$ cat config.mk
export PLATFORM = ihp-sg13g2
export DESIGN_NAME = opendap_swd_seq_detect_flat
export DESIGN_NICKNAME = d
export VERILOG_FILES = /design/src/rtl/opendap_swd_seq_detect_pkg.sv /design/src/rtl/opendap_swd_seq_detect_if.sv /design/src/rtl/opendap_swd_seq_detect_ones_counter.sv /design/src/rtl/opendap_swd_seq_detect.sv /design/src/flat_wrapper.sv
export SDC_FILE = /design/constraint.sdc
export NUM_CORES = 1
export LEC_CHECK = 0
export BUFFER_PORTS_ARGS = -buffer_cell sg13g2_buf_2
export CORE_AREA = 25 25 272 202
export CTS_CLUSTER_DIAMETER = 40
export DETAILED_ROUTE_END_ITERATION = 6
export DIE_AREA = 0 0 297 227
export HOLD_SLACK_MARGIN = 0.12
export SLEW_MARGIN = 10
export SYNTH_ARGS = -nofsm -noshare
export SYNTH_HDL_FRONTEND = slang
export SYNTH_SLANG_ARGS = --single-unit
$ cat constraint.sdc
create_clock -name swclk -period 4.4 [get_ports swclk]
set_clock_uncertainty 0.2 [all_clocks]
set_input_delay 0.66 -clock swclk [delete_from_list [all_inputs] [get_ports swclk]]
set_output_delay 0.66 -clock swclk [all_outputs]
set_load 0.01 [all_outputs]
$ cat src/rtl/opendap_swd_seq_detect_pkg.sv
// Purpose: shared constants, match window sizing and FSM state types for the SWD sequence detector.
// Latency: n/a (declarations only).
// Backpressure: n/a. Optional feature macro: OPENDAP_ALERT_PREAMBLE_EN.
package opendap_swd_seq_detect_pkg;

  // Sequences as transmitted on the wire, LSB first.
  localparam logic [127:0] ALERT = 128'h19bc0ea2_e3ddafe9_86852d95_6209f392;
  localparam logic [7:0]   ACT   = 8'h1a;
  localparam logic [15:0]  DORM  = 16'he3bc;

  localparam int LINE_RESET_CYCLES_DEF = 50;

`ifdef OPENDAP_ALERT_PREAMBLE_EN
  // Alert must be preceded by eight ones; the oldest bits sit at the bottom.
  localparam int                SREG_W    = 136;
  localparam logic [SREG_W-1:0] ALERT_PAT = {ALERT, 8'hff};
`else
  localparam int                SREG_W    = 128;
  localparam logic [SREG_W-1:0] ALERT_PAT = ALERT;
`endif

  typedef enum logic [1:0] {
    ACT_HUNT = 2'd0,
    ACT_GAP  = 2'd1,
    ACT_CODE = 2'd2
  } act_state_t;

  typedef enum logic [1:0] {
    DRM_IDLE    = 2'd0,
    DRM_ARMED   = 2'd1,
    DRM_CAPTURE = 2'd2
  } drm_state_t;

endpackage

$ cat src/rtl/opendap_swd_seq_detect_if.sv
// Purpose: bit-stream input and event pulses between the DP and the sequence detector.
// Latency: n/a (wiring only).
// Backpressure: none; one bit per swclk, pulses are fire-and-forget.
interface opendap_swd_seq_detect_if;
  logic swdi_reg;
  logic exit_dormant;
  logic enter_dormant;
  logic line_reset;

  // DP side: drives the sampled bit, consumes the event pulses.
  modport master (
    output swdi_reg,
    input  exit_dormant,
    input  enter_dormant,
    input  line_reset
  );

  // Detector side.
  modport slave (
    input  swdi_reg,
    output exit_dormant,
    output enter_dormant,
    output line_reset
  );
endinterface

$ cat src/rtl/opendap_swd_seq_detect_ones_counter.sv
// Purpose: saturating run-of-ones counter with a single pulse when the run reaches THRESHOLD.
// Latency: reach_pulse registered, one cycle after the THRESHOLD-th one; hit is the same-cycle view.
// Backpressure: none; consumes one bit per cycle unconditionally.
module opendap_ones_counter #(
  parameter int THRESHOLD = 50
) (
  input  logic swclk,
  input  logic rst,
  input  logic din,
  output logic hit,
  output logic reach_pulse
);

  localparam logic [5:0] TH = 6'(THRESHOLD);

  logic [5:0] cnt;

  // Current bit is the one that brings the run up to the threshold.
  assign hit = din && (cnt == TH - 6'd1);

  // Count ones, hold at threshold, clear on any zero; register the reach event.
  always_ff @(posedge swclk) begin
    if (rst) begin
      cnt         <= 6'd0;
      reach_pulse <= 1'b0;
    end else begin
      reach_pulse <= hit;
      if (!din)
        cnt <= 6'd0;
      else if (cnt != TH)
        cnt <= cnt + 6'd1;
    end
  end

endmodule

$ cat src/rtl/opendap_swd_seq_detect.sv
// Purpose: detects dormant-exit (alert+gap+activation), line reset and SWD-to-dormant in the SWDIO stream.
// Latency: each pulse is registered, high one cycle after the final bit of its sequence.
// Backpressure: none; free-running on every swclk. Optional: OPENDAP_ALERT_PREAMBLE_EN (8 ones before alert).
module opendap_swd_seq_detect
  import opendap_swd_seq_detect_pkg::*;
#(
  parameter int LINE_RESET_CYCLES = LINE_RESET_CYCLES_DEF
) (
  input  logic                      swclk,
  input  logic                      rst,
  opendap_swd_seq_detect_if.slave   sd
);

  logic din;
  assign din = sd.swdi_reg;

  // History of the previous SREG_W-1 bits, newest at the top. Together with
  // the live bit it forms the full match window, so a match is seen in the
  // same cycle as the final bit and the following FSM state starts on the
  // very next bit.
  logic [SREG_W-2:0] sreg;
  logic [SREG_W-1:0] win;
  logic              alert_hit;
  logic [7:0]        code8;
  logic [15:0]       code16;

  assign win       = {din, sreg};
  assign alert_hit = (win == ALERT_PAT);
  assign code8     = win[SREG_W-1 -: 8];
  assign code16    = win[SREG_W-1 -: 16];

  // Continuous LSB-first shift of the incoming stream.
  always_ff @(posedge swclk) begin
    if (rst) sreg <= '0;
    else     sreg <= win[SREG_W-1:1];
  end

  // Line reset detection.
  logic ones_hit;
  logic line_reset_q;

  opendap_ones_counter #(
    .THRESHOLD (LINE_RESET_CYCLES)
  ) u_ones (
    .swclk       (swclk),
    .rst         (rst),
    .din         (din),
    .hit         (ones_hit),
    .reach_pulse (line_reset_q)
  );

  // Activation FSM state.
  act_state_t act_state, act_nxt;
  logic [1:0] gap_ctr, gap_nxt;
  logic [2:0] abit_ctr, abit_nxt;
  logic       exit_nxt, exit_q;

  // Dormant FSM state.
  drm_state_t drm_state, drm_nxt;
  logic [3:0] dbit_ctr, dbit_nxt;
  logic       enter_nxt, enter_q;

  // Register both FSMs and their output pulses.
  always_ff @(posedge swclk) begin
    if (rst) begin
      act_state <= ACT_HUNT;
      gap_ctr   <= 2'd0;
      abit_ctr  <= 3'd0;
      exit_q    <= 1'b0;
      drm_state <= DRM_IDLE;
      dbit_ctr  <= 4'd0;
      enter_q   <= 1'b0;
    end else begin
      act_state <= act_nxt;
      gap_ctr   <= gap_nxt;
      abit_ctr  <= abit_nxt;
      exit_q    <= exit_nxt;
      drm_state <= drm_nxt;
      dbit_ctr  <= dbit_nxt;
      enter_q   <= enter_nxt;
    end
  end

  // Activation: alert, four zero gap bits, then the 8-bit activation code.
  always_comb begin
    act_nxt  = act_state;
    gap_nxt  = gap_ctr;
    abit_nxt = abit_ctr;
    exit_nxt = 1'b0;
    case (act_state)
      ACT_HUNT: begin
        if (alert_hit) begin
          act_nxt = ACT_GAP;
          gap_nxt = 2'd0;
        end
      end
      ACT_GAP: begin
        if (alert_hit) begin
          gap_nxt = 2'd0;
        end else if (din) begin
          act_nxt = ACT_HUNT;
        end else if (gap_ctr == 2'd3) begin
          act_nxt  = ACT_CODE;
          abit_nxt = 3'd0;
        end else begin
          gap_nxt = gap_ctr + 2'd1;
        end
      end
      ACT_CODE: begin
        if (alert_hit) begin
          act_nxt = ACT_GAP;
          gap_nxt = 2'd0;
        end else if (abit_ctr == 3'd7) begin
          exit_nxt = (code8 == ACT);
          act_nxt  = ACT_HUNT;
        end else begin
          abit_nxt = abit_ctr + 3'd1;
        end
      end
      default: act_nxt = ACT_HUNT;
    endcase
  end

  // Dormant entry: line reset arms, first zero starts a 16-bit capture.
  always_comb begin
    drm_nxt   = drm_state;
    dbit_nxt  = dbit_ctr;
    enter_nxt = 1'b0;
    case (drm_state)
      DRM_IDLE: begin
        if (ones_hit) drm_nxt = DRM_ARMED;
      end
      DRM_ARMED: begin
        // The opening zero is already bit 0 of the capture.
        if (!din) begin
          drm_nxt  = DRM_CAPTURE;
          dbit_nxt = 4'd1;
        end
      end
      DRM_CAPTURE: begin
        if (ones_hit) begin
          drm_nxt = DRM_ARMED;
        end else if (dbit_ctr == 4'd15) begin
          enter_nxt = (code16 == DORM);
          drm_nxt   = DRM_IDLE;
        end else begin
          dbit_nxt = dbit_ctr + 4'd1;
        end
      end
      default: drm_nxt = DRM_IDLE;
    endcase
  end

  assign sd.exit_dormant  = exit_q;
  assign sd.enter_dormant = enter_q;
  assign sd.line_reset    = line_reset_q;

endmodule

$ cat src/flat_wrapper.sv
// flat-port wrapper written by rule: the top's interface ports become plain ports
module opendap_swd_seq_detect_flat import opendap_swd_seq_detect_pkg::*;
#(
  parameter int LINE_RESET_CYCLES = LINE_RESET_CYCLES_DEF
)
  (swclk, rst, sd_swdi_reg, sd_exit_dormant, sd_enter_dormant, sd_line_reset);
  opendap_swd_seq_detect_if sd_i ();
  input  logic swclk;
  input  logic rst;
  input wire logic [$bits(sd_i.swdi_reg)-1:0] sd_swdi_reg;
  output wire logic [$bits(sd_i.exit_dormant)-1:0] sd_exit_dormant;
  output wire logic [$bits(sd_i.enter_dormant)-1:0] sd_enter_dormant;
  output wire logic [$bits(sd_i.line_reset)-1:0] sd_line_reset;
  assign sd_i.swdi_reg = sd_swdi_reg;
  assign sd_exit_dormant = sd_i.exit_dormant;
  assign sd_enter_dormant = sd_i.enter_dormant;
  assign sd_line_reset = sd_i.line_reset;
  opendap_swd_seq_detect #(.LINE_RESET_CYCLES(LINE_RESET_CYCLES)) u_core (.swclk(swclk), .rst(rst), .sd(sd_i));
endmodule
$ cat ihp-sg13g2_excerpts/config.mk
# Some lines of ihp-sg13g2/config.mk
# The design's config.mk overrides what is set with ?=.
export DONT_USE_CELLS += \
sg13g2_lgcp_1 \
sg13g2_sighold \
sg13g2_slgcp_1 \
sg13g2_dfrbp_2
export IO_PLACER_V ?= Metal2
export IO_PLACER_H ?= Metal3
export CORE_MARGIN ?= 17.5
export PLACE_DENSITY ?= 0.65
export MIN_ROUTING_LAYER    ?= Metal2
export MAX_ROUTING_LAYER    ?= Metal5
$ cat ihp-sg13g2_excerpts/tech.lef
# Some lines of ihp-sg13g2/lef/sg13g2_tech.lef
LAYER Metal1
  TYPE ROUTING ;
  DIRECTION HORIZONTAL ;
  PITCH 0.42 ;
  WIDTH 0.16 ;
END Metal1
LAYER Metal2
  TYPE ROUTING ;
  DIRECTION VERTICAL ;
  PITCH 0.48 ;
  WIDTH 0.20 ;
END Metal2
LAYER Metal3
  TYPE ROUTING ;
  DIRECTION HORIZONTAL ;
  PITCH 0.42 ;
  WIDTH 0.20 ;
END Metal3
LAYER Metal4
  TYPE ROUTING ;
  DIRECTION VERTICAL ;
  PITCH 0.48 ;
  WIDTH 0.20 ;
END Metal4
LAYER Metal5
  TYPE ROUTING ;
  DIRECTION HORIZONTAL ;
  PITCH 0.42 ;
  WIDTH 0.20 ;
END Metal5
# Some lines of ihp-sg13g2/lef/sg13g2_stdcell.lef
SITE CoreSite
  CLASS CORE ;
  SIZE 0.48 BY 3.78 ;
END CoreSite
$ cat ihp-sg13g2_excerpts/setRC.tcl
# Some lines of ihp-sg13g2/setRC.tcl
# kohm/um and pF/um, for estimates until the routed wires are extracted.
set_layer_rc -layer Metal2 -resistance 2.53519E-03 -capacitance 1.69121E-04
set_layer_rc -layer Metal3 -resistance 1.54329E-03 -capacitance 1.82832E-04
set_layer_rc -layer Metal4 -resistance 6.31424E-04 -capacitance 1.66454E-04
set_layer_rc -layer Metal5 -resistance 6.84051E-04 -capacitance 8.57431E-05
set_wire_rc -signal -resistance 2.07259E-03 -capacitance 1.73072E-04
set_wire_rc -clock -resistance 2.48603E-03 -capacitance 1.44812E-04
$ cat ihp-sg13g2_excerpts/cells.lib
/* Excerpt of the cell library that the flow read, with its values unchanged. It holds, for a
   selection of cell families, the type with the most instances after synthesis (run 1). It also
   covers part of the worst setup path after layout (run 1). Delay tables are given for some arcs of
   that path. Where several tables fit an arc's edges, the slowest sets its delay; tables that set
   no delay on this path are left out. Everything else is left out. */
/* ihp-sg13g2/lib/sg13g2_stdcell_typ_1p20V_25C.lib */
library (sg13g2_stdcell_typ_1p20V_25C) {
  delay_model : table_lookup;
  capacitive_load_unit (1,pf);
  leakage_power_unit : "1pW";
  time_unit : "1ns";
  voltage_unit : "1V";
  input_threshold_pct_fall : 50;
  input_threshold_pct_rise : 50;
  nom_temperature : 25;
  nom_voltage : 1.2;
  output_threshold_pct_fall : 50;
  output_threshold_pct_rise : 50;
  slew_lower_threshold_pct_fall : 20;
  slew_lower_threshold_pct_rise : 20;
  slew_upper_threshold_pct_fall : 80;
  slew_upper_threshold_pct_rise : 80;
  operating_conditions (sg13g2_stdcell_typ_1p20V_25C) {
    process : 1;
    temperature : 25;
    voltage : 1.2;
  }
  lu_table_template (TIMING_DELAY_7x7ds1) {
    variable_1 : input_net_transition;
    variable_2 : total_output_net_capacitance;
  }
  cell (sg13g2_a21o_1) {
    area : 12.7008;
    pin (X) {
      direction : "output";
      function : "((A1*A2)+B1)";
      timing () {
        related_pin : "B1";
        timing_sense : positive_unate;
        timing_type : combinational;
        when : "(A1 * !A2)";
        cell_rise (TIMING_DELAY_7x7ds1) {
          index_1 ("0.0186, 0.0966, 0.174, 0.3294, 0.6408, 1.263, 2.5074");
          index_2 ("0.001, 0.0234, 0.039, 0.0648, 0.108, 0.18, 0.3");
          values ( \
            "0.0528939, 0.119182, 0.162454, 0.234033, 0.353477, 0.552233, 0.883901", \
            "0.0869486, 0.154797, 0.198204, 0.269648, 0.389098, 0.588219, 0.919637", \
            "0.1082, 0.178382, 0.221807, 0.293328, 0.412742, 0.611809, 0.94361", \
            "0.137853, 0.21279, 0.256154, 0.327663, 0.447181, 0.64617, 0.977618", \
            "0.178423, 0.263195, 0.306937, 0.377996, 0.497731, 0.696729, 1.02797", \
            "0.22932, 0.331993, 0.376173, 0.446838, 0.56613, 0.765371, 1.09687", \
            "0.294517, 0.42102, 0.470715, 0.5439, 0.663556, 0.86313, 1.19448" \
          );
        }
      }
    }
    pin (A1) {
      direction : "input";
      capacitance : 0.00271758;
    }
    pin (A2) {
      direction : "input";
      capacitance : 0.00280734;
    }
    pin (B1) {
      direction : "input";
      capacitance : 0.00263163;
    }
  }
  cell (sg13g2_buf_1) {
    area : 7.2576;
    cell_leakage_power : 110.317;
    pin (X) {
      direction : "output";
      function : "A";
    }
    pin (A) {
      direction : "input";
      capacitance : 0.00226339;
    }
  }
  cell (sg13g2_dfrbpq_1) {
    area : 48.9888;
    cell_leakage_power : 510.516;
    pin (Q) {
      direction : "output";
      function : "IQ";
      timing () {
        related_pin : "CLK";
        timing_sense : non_unate;
        timing_type : rising_edge;
        cell_rise (TIMING_DELAY_7x7ds1) {
          index_1 ("0.0186, 0.0966, 0.174, 0.3294, 0.6408, 1.263, 2.5074");
          index_2 ("0.001, 0.0234, 0.039, 0.0648, 0.108, 0.18, 0.3");
          values ( \
            "0.156312, 0.221556, 0.264872, 0.336742, 0.456284, 0.655461, 0.98727", \
            "0.193883, 0.259702, 0.303134, 0.374646, 0.494267, 0.693571, 1.02603", \
            "0.219552, 0.28525, 0.328671, 0.400172, 0.519756, 0.718981, 1.05283", \
            "0.258003, 0.323679, 0.367198, 0.438686, 0.558207, 0.75734, 1.0894", \
            "0.313349, 0.378983, 0.422406, 0.494019, 0.613563, 0.812697, 1.14462", \
            "0.389671, 0.455303, 0.498808, 0.570266, 0.689911, 0.889149, 1.22102", \
            "0.492522, 0.55849, 0.601935, 0.673454, 0.793027, 0.992345, 1.32417" \
          );
        }
      }
    }
    pin (CLK) {
      direction : "input";
      capacitance : 0.00276968;
    }
    pin (D) {
      direction : "input";
      capacitance : 0.00141962;
    }
    pin (RESET_B) {
      direction : "input";
      capacitance : 0.00508666;
    }
    ff (IQ,IQN) {
      clear : "RESET_B'";
      clocked_on : "CLK";
      next_state : "D";
    }
  }
  cell (sg13g2_inv_1) {
    area : 5.4432;
    cell_leakage_power : 63.0032;
    pin (Y) {
      direction : "output";
      function : "!(A)";
    }
    pin (A) {
      direction : "input";
      capacitance : 0.00286745;
    }
  }
  cell (sg13g2_nand4_1) {
    area : 10.8864;
    cell_leakage_power : 91.5718;
    pin (Y) {
      direction : "output";
      function : "!(A*B*C*D)";
    }
    pin (A) {
      direction : "input";
      capacitance : 0.00287103;
    }
    pin (B) {
      direction : "input";
      capacitance : 0.00301034;
    }
    pin (C) {
      direction : "input";
      capacitance : 0.00302907;
    }
    pin (D) {
      direction : "input";
      capacitance : 0.00299934;
    }
  }
  cell (sg13g2_nor2b_1) {
    area : 9.072;
    cell_leakage_power : 130.258;
    pin (Y) {
      direction : "output";
      function : "!(A+!B_N)";
    }
    pin (A) {
      direction : "input";
      capacitance : 0.00292348;
    }
    pin (B_N) {
      direction : "input";
      capacitance : 0.00226593;
    }
  }
}
==> Word-level counts from Yosys, hierarchy flattened <==
Cells that the tools add are included.
{ "classes": {"n_mux": 27, "add_sub_neg": 4, "reduce_logical": 15, "eq_ne": 28, "bitwise": 5} }
{ "op_table": {"columns": ["operator", "n"], "rows": [
  ["128-bit by 125-bit equality test with 1-bit output, second input constant", 1],
  ["2-bit two-way mux", 14],
  ["16-bit equality test, second input constant", 1],
  ["2-bit inequality test, second input constant", 8],
  ["3-bit two-way mux", 5],
  ["4-bit two-way mux", 3],
  ["3-bit by 2-bit inequality test with 1-bit output, second input constant", 4],
  ["2-bit one-hot mux with 3 select lines", 2],
  ["4-bit AND reduction", 3],
  ["8-bit by 5-bit equality test with 1-bit output, second input constant", 1],
  ["4-bit one-hot mux with 2 select lines", 1],
  ["4-bit OR reduction", 2],
  ["6-bit by 1-bit adder with 6-bit output, second input constant", 1],
  ["2-bit equality test, second input constant", 3],
  ["6-bit equality test, second input constant", 1],
  ["2-bit by 1-bit inequality test with 1-bit output, second input constant", 3],
  ["6-bit inequality test, second input constant", 1],
  ["3-bit one-hot mux with 2 select lines", 1],
  ["6-bit AND reduction", 1],
  ["2-bit nonzero test", 3],
  ["1-bit NOT", 5],
  ["4-bit by 1-bit adder with 4-bit output, second input constant", 1],
  ["2-bit by 1-bit equality test with 1-bit output, second input constant", 2],
  ["4-bit equality test, second input constant", 1],
  ["other kinds (9)", 11]
]} }
{ "totals": {"output_inout_bits": 3, "ff_bits": 149} }

==> Longest topological paths before layout <==
Gate-level depths: netlist (run 1).
{ "depth": {"ltp_word": 5, "mapped_depth": 8, "mapped_depth_nobuf": 7} }

==> By module <==
Synthesis (run 1) repeated with hierarchy kept, for this count alone.
{ "unflattened": {"hier_cells": 448, "hier_area_um2": 10180.5} }
{ "by_module_without_submodules": {"columns": ["module", "instances", "cells_each", "area_each_um2"], "rows": [
  ["opendap_swd_seq_detect", 1, 416, 9558.1],
  ["opendap_ones_counter", 1, 32, 622.3]
]} }

==> Worst setup path after synthesis (run 1) <==
OpenSTA, ideal clock, no wires.
{ "synth_path": {"path_kind": "in2reg", "start": "input sd_swdi_reg", "end": "register u_core.abit_ctr[1]", "arrival_time_ns": 1.576, "setup_time_ns": 0.117, "slack_ns": 2.507, "stages": 7, "path_cell_list": "or4_1 nor4_1 nand4_1 or2_1 buf_4 a221oi_1 a21o_1"} }
{ "synth_between": {"elab_chain_cells": 3} }
{ "synth_lines": {"columns": ["element", "line", "text"], "rows": [
  ["start, declared", "flat_wrapper.sv:10", "input wire logic [$bits(sd_i.swdi_reg)-1:0] sd_swdi_reg;"],
  ["128-bit by 125-bit equality test with 1-bit output", "opendap_swd_seq_detect.sv:28", "assign alert_hit = (win == ALERT_PAT);"],
  ["2-bit inequality test (no line)", null, null],
  ["6-bit AND reduction (no line) *", null, null],
  ["end signal, assigned", "opendap_swd_seq_detect.sv:76", "abit_ctr <= abit_nxt;"],
  ["end, declared", "opendap_swd_seq_detect.sv:55", "logic [2:0] abit_ctr, abit_nxt;"]
]} }
Mark *: on every way between the ends. The rest lies on a longest branch, timed or not.
A chain may end at the register's enable or synchronous reset.

==> Final worst setup path (run 1) <==
{ "layout_path": {"start": "register u_core.sreg[124]", "end": "register u_core.abit_ctr[1]"} }
{ "layout_between": {"elab_chain_cells": 3} }
{ "layout_lines": {"columns": ["element", "line", "text"], "rows": [
  ["start, declared", "opendap_swd_seq_detect.sv:21", "logic [SREG_W-2:0] sreg;"],
  ["start signal, assigned", "opendap_swd_seq_detect.sv:35", "else sreg <= win[SREG_W-1:1];"],
  ["128-bit by 125-bit equality test with 1-bit output *", "opendap_swd_seq_detect.sv:28", null],
  ["2-bit inequality test (no line)", null, null],
  ["6-bit AND reduction (no line) *", null, null]
]} }
Marks and branches as above.

==> Cells and area after synthesis (run 1), for the excerpt's cell types <==
{ "synth_cell_usage": {"columns": ["lib_cell", "n", "area_um2"], "rows": [
  ["dfrbpq_1", 149, 7299.3],
  ["nor2b_1", 129, 1170.3],
  ["inv_1", 20, 108.9],
  ["nand4_1", 18, 196.0],
  ["buf_1", 14, 101.6],
  ["a21o_1", 4, 50.8],
  ["other types (20)", 129, 1231.9],
  ["total", 463, 10158.8]
]} }

==> Worst setup path after layout (run 1), arc by arc <==
Loads are pin plus wire capacitance. Wire resistance can move a delay away from a plain table lookup.
{ "layout_launch": {"path_kind": "reg2reg", "launch_clk_at_ns": 0.3588} }
{ "layout_arcs": {"columns": ["lib_cell", "arc", "edges", "wire_delay_in_ns", "input_transition_ns", "fanout", "output_load_pF", "arc_delay_ns", "out_arrival_ns"], "rows": [
  ["dfrbpq_1", "CLK->Q", "rise->rise", 0.0000, 0.0241, 1, 0.0021, 0.1621, 0.5208],
  ["dlygate4sd3_1", "A->X", "rise->rise", 0.0000, 0.0210, 1, 0.0040, 0.3568, 0.8776],
  ["inv_1", "A->Y", "rise->fall", 0.0000, 0.0381, 3, 0.0180, 0.0693, 0.9470],
  ["or4_1", "C->X", "fall->fall", 0.0002, 0.0641, 2, 0.0167, 0.2418, 1.1890],
  ["nor4_1", "A->Y", "fall->rise", 0.0004, 0.0873, 1, 0.0052, 0.1887, 1.3780],
  ["nand4_1", "B->Y", "rise->fall", 0.0000, 0.1593, 2, 0.0088, 0.1793, 1.5574],
  ["or2_1", "B->X", "fall->fall", 0.0001, 0.1670, 8, 0.0352, 0.2328, 1.7902],
  ["a221oi_1", "A1->Y", "fall->rise", 0.0004, 0.1214, 1, 0.0042, 0.1703, 1.9610],
  ["a21o_1", "B1->X", "rise->rise", 0.0000, 0.1226, 1, 0.0073, 0.1134, 2.0744]
]} }
{ "layout_capture": {"arrival_time_ns": 2.0746, "required_ns": 4.4393, "slack_ns": 2.3648} }

==> flow_summary.ini, run 1 <==
[pwr]
clockPowerShare_pct = 45.3
power.leakage_nw = 1860
cellPowerDensity_mw_per_mm2 = 232
power_switching_mw = 0.497
comb_power_share_pct = 1.0
internal_power_mw = 2.93
p_seq_share_pct = 53.7
fin_total_pwr_mw = 3.43
peakVddDrop_uv = 3290
swShare_pct = 14.5

[layout]
fin_nets = 792
drive_gt1_share_pct = 6.77
n_antenna_cell = 0
num-fill-cells = 2661
final_area_mm2 = 0.0148
layout.cells.non_filler = 798
syn2layout_area_growth_pct = 45.3
multiInputGateArea_mm2 = 0.00260
ff_latch_area_mm2 = 0.00730

[run]
cap_violations = 0

[placement]
preCtsSetupSlack_ns = 2.23
place.gp.congestion = 0.455
port_buffers = 5
hpwl_um = 10900
dp_cells = 622
place_area_mm2 = 0.0113

[min_path]
hold_path.startpoint = u_core.sreg[94]$_SDFF_PP0_
worstHoldPathType = reg2reg

[routing]
wl_per_cell_um = 21.3
wl_um = 17000
drc = 0
firstDrtPassIters = 4
route.metal3.wl_um = 8230
dr_wl_metal4_um = 223
num_vias = 3753
drt-vias-per-instance = 4.70
drt_iter0_drc = 105
wl_metal2_um = 8540
antenna_left = 0

[clock_tree]
htreeDepth = 5
worstSkewPairLatency_ns = 0.37
clockBufferDepth = 3
root_buffer = buf_8
clk_pin_slew_ns = 0.02
cts_tree = done
postCtsSetupRepairBufs = 0
cts_resized = 0
cts_buffers = 49
numClockSinks = 149
cts.hold.buffers_added = 116

[setup_path]
crit_arrival_ns = 2.07
end_kind = flip-flop
rr_startpoint = u_core.sreg[124]$_SDFF_PP0_
cp-endpoint = u_core.abit_ctr[1]$_SDFFE_PP0P_
path_max_fanout = 8
crit_start = u_core.sreg[124]$_SDFF_PP0_
cpMaxStageDelayCell = dlygate4sd3_1
cp.depth = 8
crit_path_start_kind = flip-flop
crit_chain = dlygate4sd3_1 > inv_1 > or4_1 > nor4_1 > nand4_1 > or2_1 > a221oi_1 > a21o_1
r2r_setup_slack_ns = 2.36
worstRegToRegCells = 8
crit_buf_inv = 2
reg2reg_to = u_core.abit_ctr[1]$_SDFFE_PP0P_
cp.required_ns = 4.44
cp_slowest_stage_delay_ns = 0.36
critPathTopFamily = simple AND/OR/NAND/NOR gates
critical_path_class = reg2reg

[sta]
fanout_violations = 1
setup_tns_ns = 0
finalCritPeriodShare_pct = 46.3
finalCriticalPeriod_ns = 2.04
worst_pin_slew_ns = 0.308
slew_violations = 0
max_freq_mhz = 491
rsz0062_at_grt = false
setup_violations = 0
hold_violations = 0
slew_headroom_pct = 87.7
fin_ws_ns = 2.36

[status]
violations = max-fanout violations
status = finished with violations

[logic_synthesis]
synth_area_leader_cell = dfrbpq_1
post_synth.cell_area_avg_um2 = 21.9
synthTopCellsByArea = dfrbpq_1, nor2b_1, nor2_1, nand4_1, nor4_1
syn_area_mm2 = 0.0102
ys.flop_type = dfrbpq_1
synth_top_area_share_pct = 71.9
synth_cells = 463
synthTopCellsByCount = dfrbpq_1, nor2b_1, nor2_1, inv_1, nand4_1
ys_warn_count = 1
synth.most_common_cell = dfrbpq_1
synth_cell_types = 26
synth_seq_cells = 149
seq_area_frac_synth_pct = 71.9

[grt]
antenna_found_initial = 0
grt-ovfl-total = 0
grt_pass1_vias = 4118
grt_start_max_net_pins = 17
track_usage_pct = 3.52
grt_pass1_wl_um = 27400

[floorplanning]
coreArea_mm2 = 0.0428
die_w_um = 297
num_rows = 46
die_h_um = 227
io_pins = 6
dieArea_mm2 = 0.0674
taps = 0
start_util_pct = 23.7
==> registers in the layout, indices dropped and copies added (netlist names) <==
| name | cells |
|---|---|
| u_core.abit_ctr | 3 |
| u_core.u_ones.cnt | 6 |
| u_core.sd.enter_dormant | 1 |
| u_core.drm_state | 2 |
| u_core.sd.exit_dormant | 1 |
| u_core.dbit_ctr | 4 |
| u_core.act_state | 2 |
| u_core.u_ones.reach_pulse | 1 |
| u_core.gap_ctr | 2 |
| u_core.sreg | 127 |
==> logic make-up (layout without fill, tap and decap cells) <==
kind of cell	after synthesis	count (layout)	share of synthesized area, %
other cells	1	149	0.0714
simple gates	247	247	22.4
compound gates	23	23	2.39
buf+inv	37	224	2.45
xor+xnor	6	6	0.857
flops	149	149	71.9
==> per-layer routing <==
metal	part of all wire [%]	GRT usage (%)	vias to the layer above
Metal4	1.3	0	0
Metal3	48	6.26	40
Metal5	0	0	-
Metal2	50	7.97	1538
Metal1	-	-	2175
==> layout by cell type (no fill, tap or decap), types with 10 or more instances in the layout <==
master | synthesis | routed
o21ai_1 | 11 | 11
dfrbpq_1 | 149 | 149
nor2b_1 | 129 | 129
nor2_1 | 32 | 32
inv_1 | 20 | 31
nor4_1 | 15 | 15
nor3_1 | 11 | 11
buf_16 | 0 | 16
nand4_1 | 18 | 18
dlygate4sd3_1 | 0 | 116
buf_1 | 14 | 23
tiehi | 1 | 149
buf_8 | 0 | 33
nand2b_1 | 11 | 11
nand2_1 | 10 | 10
==> through the flow <==
stage          util [%]  hold WS (ns)
3_3_place_gp       26.4        0.0582
3_5_place_dp       26.4        0.0598
6_report           34.5         0.100
4_1_cts            34.5         0.120
2_1_floorplan         -        0.0537
5_1_grt            34.5         0.132
==> worst min path at each step <==
stage / cells past startpoint / endpoint / slack (ns)
floorplan: 2 / u_core.sreg[17]$_SDFF_PP0_ / 0.05
global placement: 1 / u_core.sreg[88]$_SDFF_PP0_ / 0.06
detailed placement: 1 / u_core.sreg[106]$_SDFF_PP0_ / 0.06
CTS: 1 / u_core.sreg[83]$_SDFF_PP0_ / 0.12
global route: 1 / u_core.sreg[5]$_SDFF_PP0_ / 0.13
finish: 1 / u_core.sreg[93]$_SDFF_PP0_ / 0.10
==> cell type report <==
| type | count | share of cell area, % |
|---|---|---|
| Tie cell | 149 | 7.32 |
| Timing Repair Buffer | 144 | 14.3 |
| Clock inverter | 11 | 0.406 |
| Inverter | 20 | 0.737 |
| Sequential cell | 149 | 49.4 |
| Multi-Input combinational cell | 276 | 17.6 |
| Clock buffer | 49 | 10.2 |
==> worst register-to-register path: cells and delay by family (launching register included) <==
kind	cells	stage delay (ns)
flops	1	0.16
simple gates	4	0.84
buf+inv	2	0.43
compound gates	2	0.28
==> power groups by stage <==
stage	combinational [mW]	clock (mW)	sequential [mW]
after detailed placement	0.0316	0	1.85
final	0.0359	1.55	1.84
after floorplan	0.0248	0	1.85
after global routing	0.0417	1.63	1.84
after global placement	0.0313	0	1.85
after CTS	0.0331	1.56	1.84
Note: power is estimated with default switching activity, not from simulation.
==> inputs of run 2 (changes only) <==
==> constraint.sdc (replaced) <==
create_clock -name swclk -period 2 [get_ports swclk]
set_clock_uncertainty 0.2 [all_clocks]
set_input_delay 0.3 -clock swclk [delete_from_list [all_inputs] [get_ports swclk]]
set_output_delay 0.3 -clock swclk [all_outputs]
set_load 0.01 [all_outputs]
==> run 2 against run 1 <==
Compared with the run above:
- the run still ends with max-fanout violations unresolved
- largest power group unchanged
- die area unchanged
- highest routed layer is now Metal5
- core utilization increased by 0.37 points
- largest cell class unchanged
- non-clock buffer count rose by 10
- critical path type unchanged
- total power grew 120%
- combinational power up 130%
==> flow_summary.ini, run 2 (synthesized netlist as in run 1, its figures left out) <==
[setup_path]
crit_arrival_ns = 1.93
cp.required_ns = 2.05
cp_slowest_stage_delay_ns = 0.37
crit_path_start_kind = flip-flop
crit_buf_inv = 2
critical_path_class = reg2reg
path_max_fanout = 6
critPathTopFamily = simple AND/OR/NAND/NOR gates
crit_start = u_core.sreg[95]$_SDFF_PP0_
worstRegToRegCells = 8
cpMaxStageDelayCell = dlygate4sd3_1
r2r_setup_slack_ns = 0.12
reg2reg_to = u_core.abit_ctr[1]$_SDFFE_PP0P_
crit_chain = dlygate4sd3_1 > inv_1 > nor4_2 > and4_1 > nand4_1 > or2_2 > a221oi_1 > a21o_1
rr_startpoint = u_core.sreg[95]$_SDFF_PP0_
end_kind = flip-flop

[floorplanning]
die_h_um = 227
num_rows = 46
start_util_pct = 23.7
coreArea_mm2 = 0.0428
taps = 0
dieArea_mm2 = 0.0674
io_pins = 6
die_w_um = 297

[pwr]
cellPowerDensity_mw_per_mm2 = 507
power.leakage_nw = 1860
peakVddDrop_uv = 20500

[sta]
slew_headroom_pct = 86.0
setup_tns_ns = 0
hold_violations = 0
fin_ws_ns = 0.120
setup_violations = 0
worst_pin_slew_ns = 0.351
fanout_violations = 1
max_freq_mhz = 532
finalCritPeriodShare_pct = 94.0
slew_violations = 0
finalCriticalPeriod_ns = 1.88
rsz0062_at_grt = false

[routing]
antenna_left = 0
num_vias = 3933
firstDrtPassIters = 5
route.metal3.wl_um = 8480
dr_wl_metal4_um = 183
drt_iter0_drc = 134
drc = 0
drt-vias-per-instance = 4.87
wl_um = 17700
wl_metal2_um = 9060
wl_per_cell_um = 21.9

[clock_tree]
htreeDepth = 5
clk_pin_slew_ns = 0.03
clockBufferDepth = 3
worstSkewPairLatency_ns = 0.37
numClockSinks = 149
cts_tree = done
root_buffer = buf_8
cts_buffers = 49

[layout]
regMostFlops = u_core.sreg
fin_nets = 802
mostFrequentLayoutCells = dfrbpq_1, tiehi, nor2b_1, dlygate4sd3_1, buf_8
largest_register_ffs = 127
drive_gt1_share_pct = 7.67
syn2layout_area_growth_pct = 46.9
n_antenna_cell = 0
largest_registers = u_core.sreg x127, u_core.u_ones.cnt x6, u_core.dbit_ctr x4

[grt]
track_usage_pct = 3.65
grt_start_max_net_pins = 17
grt_pass1_wl_um = 28100
grt-ovfl-total = 0
antenna_found_initial = 0
grt_pass1_vias = 4296

[placement]
port_buffers = 5
preCtsSetupSlack_ns = 0.130
place.gp.congestion = 0.455
hpwl_um = 11100

[min_path]
hold_path.startpoint = u_core.sreg[67]$_SDFF_PP0_
hold_end = u_core.sreg[66]$_SDFF_PP0_
min_path_cells = 2
worstHoldPathType = reg2reg

[run]
cap_violations = 0

[status]
status = finished with violations
violations = max-fanout violations
[run 2: cell type report]
class / count / area (um2)
Clock buffer: 49 / 1500
Clock inverter: 11 / 59.9
Fill cell: 2629 / 27900
Inverter: 20 / 112
Multi-Input combinational cell: 276 / 2650
Sequential cell: 149 / 7300
Tie cell: 149 / 1080
Timing Repair Buffer: 154 / 2220
[run 2: worst max path at each step]
stage                                      endpoint  slack (ns)  depth (start not counted)
floorplan           u_core.abit_ctr[1]$_SDFFE_PP0P_        0.47                          7
global placement    u_core.abit_ctr[1]$_SDFFE_PP0P_        0.23                          7
detailed placement  u_core.abit_ctr[1]$_SDFFE_PP0P_        0.13                          7
CTS                 u_core.abit_ctr[1]$_SDFFE_PP0P_        0.01                          8
global route        u_core.abit_ctr[1]$_SDFFE_PP0P_       0.001                          8
finish              u_core.abit_ctr[1]$_SDFFE_PP0P_        0.12                          8
[run 2: repair_timing]
action,4_1_cts,5_1_grt
endpoints found under the setup margin,0,5
gates resized for setup,0,7
setup buffers,0,4
hold buffers,118,4
endpoints found under the hold margin,133,4
[run 2: metrics by stage]
step	utilization (%)	hold WS, ns	power [mW]	area [um2]	cells
CTS	34.6	0.122	7.59	14800	802
finish	34.9	0.110	7.56	14900	808
global placement	26.4	0.0573	4.15	11300	624
floorplan	-	0.0537	4.13	11200	611
detailed placement	26.4	0.0604	4.15	11300	624
global route	34.9	0.121	7.76	14900	808
[run 2: routing by layer]
metal   share of wire (%)  GRT usage, %
Metal2                 51          8.28
Metal3                 48          6.48
Metal4                1.0             0
Metal5              0.011             0
[run 2: report_power, final]
group | internal, mW | total [mW] | switching, mW
Combinational | 0.0162 | 0.0833 | 0.0670
Sequential | 4.04 | 4.05 | 0.00295
Clock | 2.38 | 3.44 | 1.05
Total | 6.44 | 7.56 | 1.12
[run 2: worst register-to-register path: cells and delay by family (launching register included)]
| family | cells | stage delay (ns) |
|---|---|---|
| AO/OA/AOI/OAI | 2 | 0.25 |
| buffers and inverters | 2 | 0.44 |
| flip-flops | 1 | 0.16 |
| AND/OR/NAND/NOR | 4 | 0.71 |
==> inputs of run 3 (changes only) <==
--- a/config.mk
+++ b/config.mk
@@ -6,12 +6,14 @@
 export NUM_CORES = 1
 export LEC_CHECK = 0
 export BUFFER_PORTS_ARGS = -buffer_cell sg13g2_buf_2
-export CORE_AREA = 25 25 272 202
+export CORE_AREA = 25 25 268 198
 export CTS_CLUSTER_DIAMETER = 40
 export DETAILED_ROUTE_END_ITERATION = 6
-export DIE_AREA = 0 0 297 227
+export DIE_AREA = 0 0 293 223
+export GPL_ROUTABILITY_DRIVEN = 0
 export HOLD_SLACK_MARGIN = 0.12
 export SLEW_MARGIN = 10
 export SYNTH_ARGS = -nofsm -noshare
 export SYNTH_HDL_FRONTEND = slang
+export SYNTH_HIERARCHICAL = 1
 export SYNTH_SLANG_ARGS = --single-unit
==> run 3 against run 2 <==
Compared with the run above:
- sequential cell count unchanged
- synthesized cell count is 3.2% lower
- combinational power grew 2%
- critical path depth stayed put
- non-clock buffer count did not move
- the run still ends with max-fanout violations unresolved
- core utilization is 1.3 points higher
- sequential share of layout area is 0.077 points higher
- routed wire length shrank 3.7%
==> flow_summary.ini, run 3 <==
[layout]
utilization_pct = 36.1
regMostFlops = u_core/sreg
mostFrequentLayoutCells = dfrbpq_1, tiehi, nor2b_1, dlygate4sd3_1, buf_8
syn2layout_area_growth_pct = 46.4
n_antenna_cell = 0
largest_register_ffs = 127
largest_registers = u_core/sreg x127, u_core/u_ones/cnt x6, u_core/dbit_ctr x4
final_area_mm2 = 0.0149
fin_nets = 786
drive_gt1_share_pct = 8.33

[routing]
drc = 0
route.metal3.wl_um = 7880
drt-vias-per-instance = 4.78
antenna_left = 0
wl_um = 17100
dr_wl_metal4_um = 107
wl_per_cell_um = 21.6
drt_iter0_drc = 150
wl_metal2_um = 9090
firstDrtPassIters = 4
num_vias = 3789

[clock_tree]
htreeDepth = 5
worstSkewPairLatency_ns = 0.37
root_buffer = buf_8
numClockSinks = 149
cts_buffers = 49
cts_tree = done
clk_pin_slew_ns = 0.03
clockBufferDepth = 3

[sta]
rsz0062_at_grt = false
max_freq_mhz = 526
fanout_violations = 1
setup_tns_ns = 0
finalCriticalPeriod_ns = 1.90
slew_headroom_pct = 86.7
worst_pin_slew_ns = 0.333
setup_violations = 0
hold_violations = 0
slew_violations = 0
holdWs_ns = 0.0989
finalCritPeriodShare_pct = 95.0

[logic_synthesis]
synth_cell_types = 33
synthTopCellsByCount = dfrbpq_1, nor2b_1, nor2_1, nand4_1, nor4_1
synth_seq_cells = 149
syn_area_mm2 = 0.0102
post_synth.cell_area_avg_um2 = 22.7
seq_area_frac_synth_pct = 71.7
synth_area_leader_cell = dfrbpq_1
ys_warn_count = 5
synth.most_common_cell = dfrbpq_1
synth_top_area_share_pct = 71.7
synthTopCellsByArea = dfrbpq_1, nor2b_1, nand4_1, nor4_1, nor2_1
synth_cells = 448
ys.flop_type = dfrbpq_1

[floorplanning]
num_rows = 45
die_h_um = 223
coreArea_mm2 = 0.0412
io_pins = 6
taps = 0
dieArea_mm2 = 0.0653
start_util_pct = 24.7
die_w_um = 293

[setup_path]
reg2reg_to = u_core/abit_ctr[1]$_SDFFE_PP0P_
rr_startpoint = u_core/sreg[122]$_SDFF_PP0_
cp.required_ns = 2.04
critPathTopFamily = simple AND/OR/NAND/NOR gates
cp_slowest_stage_delay_ns = 0.39
crit_chain = dlygate4sd3_1 > inv_1 > and4_1 > nand4_1 > or4_1 > buf_4 > mux2_1 > a21oi_1
end_kind = flip-flop
crit_start = u_core/sreg[122]$_SDFF_PP0_
crit_path_start_kind = flip-flop
worstRegToRegCells = 8
crit_buf_inv = 3
cp.depth = 8
r2r_setup_slack_ns = 0.10
cp-endpoint = u_core/abit_ctr[1]$_SDFFE_PP0P_
crit_arrival_ns = 1.94
critical_path_class = reg2reg
cpMaxStageDelayCell = dlygate4sd3_1
path_max_fanout = 8

[pwr]
power.leakage_nw = 1770
fin_total_pwr_mw = 7.56
cellPowerDensity_mw_per_mm2 = 507
peakVddDrop_uv = 6070

[grt]
track_usage_pct = 3.70
antenna_found_initial = 0
grt_pass1_vias = 4205
grt_start_max_net_pins = 17
grt-ovfl-total = 0
grt_pass1_wl_um = 27500

[run]
cap_violations = 0

[placement]
hpwl_um = 10500
place_area_mm2 = 0.0113
port_buffers = 5

[status]
status = finished with violations
violations = max-fanout violations

[min_path]
worstHoldPathType = reg2reg
-- run 3: changes by cell type after synthesis, moves of 3 or more --
| cell | before | now |
|---|---|---|
| a21o_1 | 4 | 1 |
| o21ai_1 | 11 | 5 |
| nor4_2 | 0 | 4 |
| inv_1 | 20 | 7 |
| nor2_1 | 32 | 22 |
| nor3_1 | 11 | 7 |
| nand2_1 | 10 | 14 |
| or2_1 | 4 | 0 |
| a21oi_1 | 3 | 8 |
-- run 3: final cells by class --
cell class	count	area [um2]
multi-input cells	271	2640
flip-flops and latches	149	7300
clock inverters	11	59.9
fillers	2507	26300
clock buffers	49	1500
inverters	9	67.1
repair buffers	154	2250
tie cells	149	1080
-- run 3: how the worst min path moves through the flow --
| stage | startpoint | endpoint | slack, ns | cells past startpoint |
|---|---|---|---|---|
| finish | u_core/sreg[7]$_SDFF_PP0_ | u_core/sreg[6]$_SDFF_PP0_ | 0.1 | 1 |
| global route | u_core/sreg[7]$_SDFF_PP0_ | u_core/sreg[6]$_SDFF_PP0_ | 0.13 | 1 |
| CTS | u_core/sreg[54]$_SDFF_PP0_ | u_core/sreg[53]$_SDFF_PP0_ | 0.12 | 1 |
| detailed placement | u_core/sreg[114]$_SDFF_PP0_ | u_core/sreg[113]$_SDFF_PP0_ | 0.06 | 1 |
| global placement | u_core/sreg[91]$_SDFF_PP0_ | u_core/sreg[90]$_SDFF_PP0_ | 0.06 | 1 |
| floorplan | u_core/sreg[122]$_SDFF_PP0_ | u_core/sd.exit_dormant$_SDFF_PP0_ | 0.03 | 1 |
-- run 3: kinds of logic (layout without fill, tap and decap cells) --
group / Yosys count / after routing / synth area share [%]
AO/OA/AOI/OAI: 19 / 19 / 1.89
XOR/XNOR: 5 / 5 / 0.713
buffers and inverters: 26 / 223 / 2.26
flip-flops: 149 / 149 / 71.7
multiplexers: 2 / 2 / 0.356
other: 2 / 149 / 0.143
AND/OR/NAND/NOR: 245 / 245 / 22.9
-- run 3: metal layers --
metal	global-route usage, %	part of all wire (%)	vias to the layer above
Metal1	-	-	2154
Metal2	8.56	53	1616
Metal3	6.46	46	19
Metal4	0	0.63	0
Metal5	0	0	-
-- run 3: power breakdown --
group,internal [mW],switching (mW)
combinational,0.0184,0.0663
clock,2.38,1.04
sequential,4.04,0.00292
-- run 3: worst reg2reg max path, delay by kind of cell, from the launching register on --
| family | cells | stage delay [ns] |
|---|---|---|
| AND/OR/NAND/NOR | 3 | 0.67 |
| buffers and inverters | 3 | 0.55 |
| flip-flops | 1 | 0.16 |
| multiplexers | 1 | 0.13 |
| AO/OA/AOI/OAI | 1 | 0.06 |
-- run 3: through the flow --
stage          setup slack (ns)  instances
2_1_floorplan             0.497        595
3_3_place_gp              0.154        608
3_5_place_dp              0.126        608
4_1_cts                  0.0590        791
5_1_grt                 0.00821        792
6_report                  0.101        792
-- run 3: timing repair --
| action | CTS | global route |
|---|---|---|
| resized for setup | 0 | 0 |
| hold buffers | 123 | 0 |
| endpoints found under the hold margin | 127 | 0 |
| setup buffers | 0 | 1 |
| setup endpoints to repair | 0 | 5 |
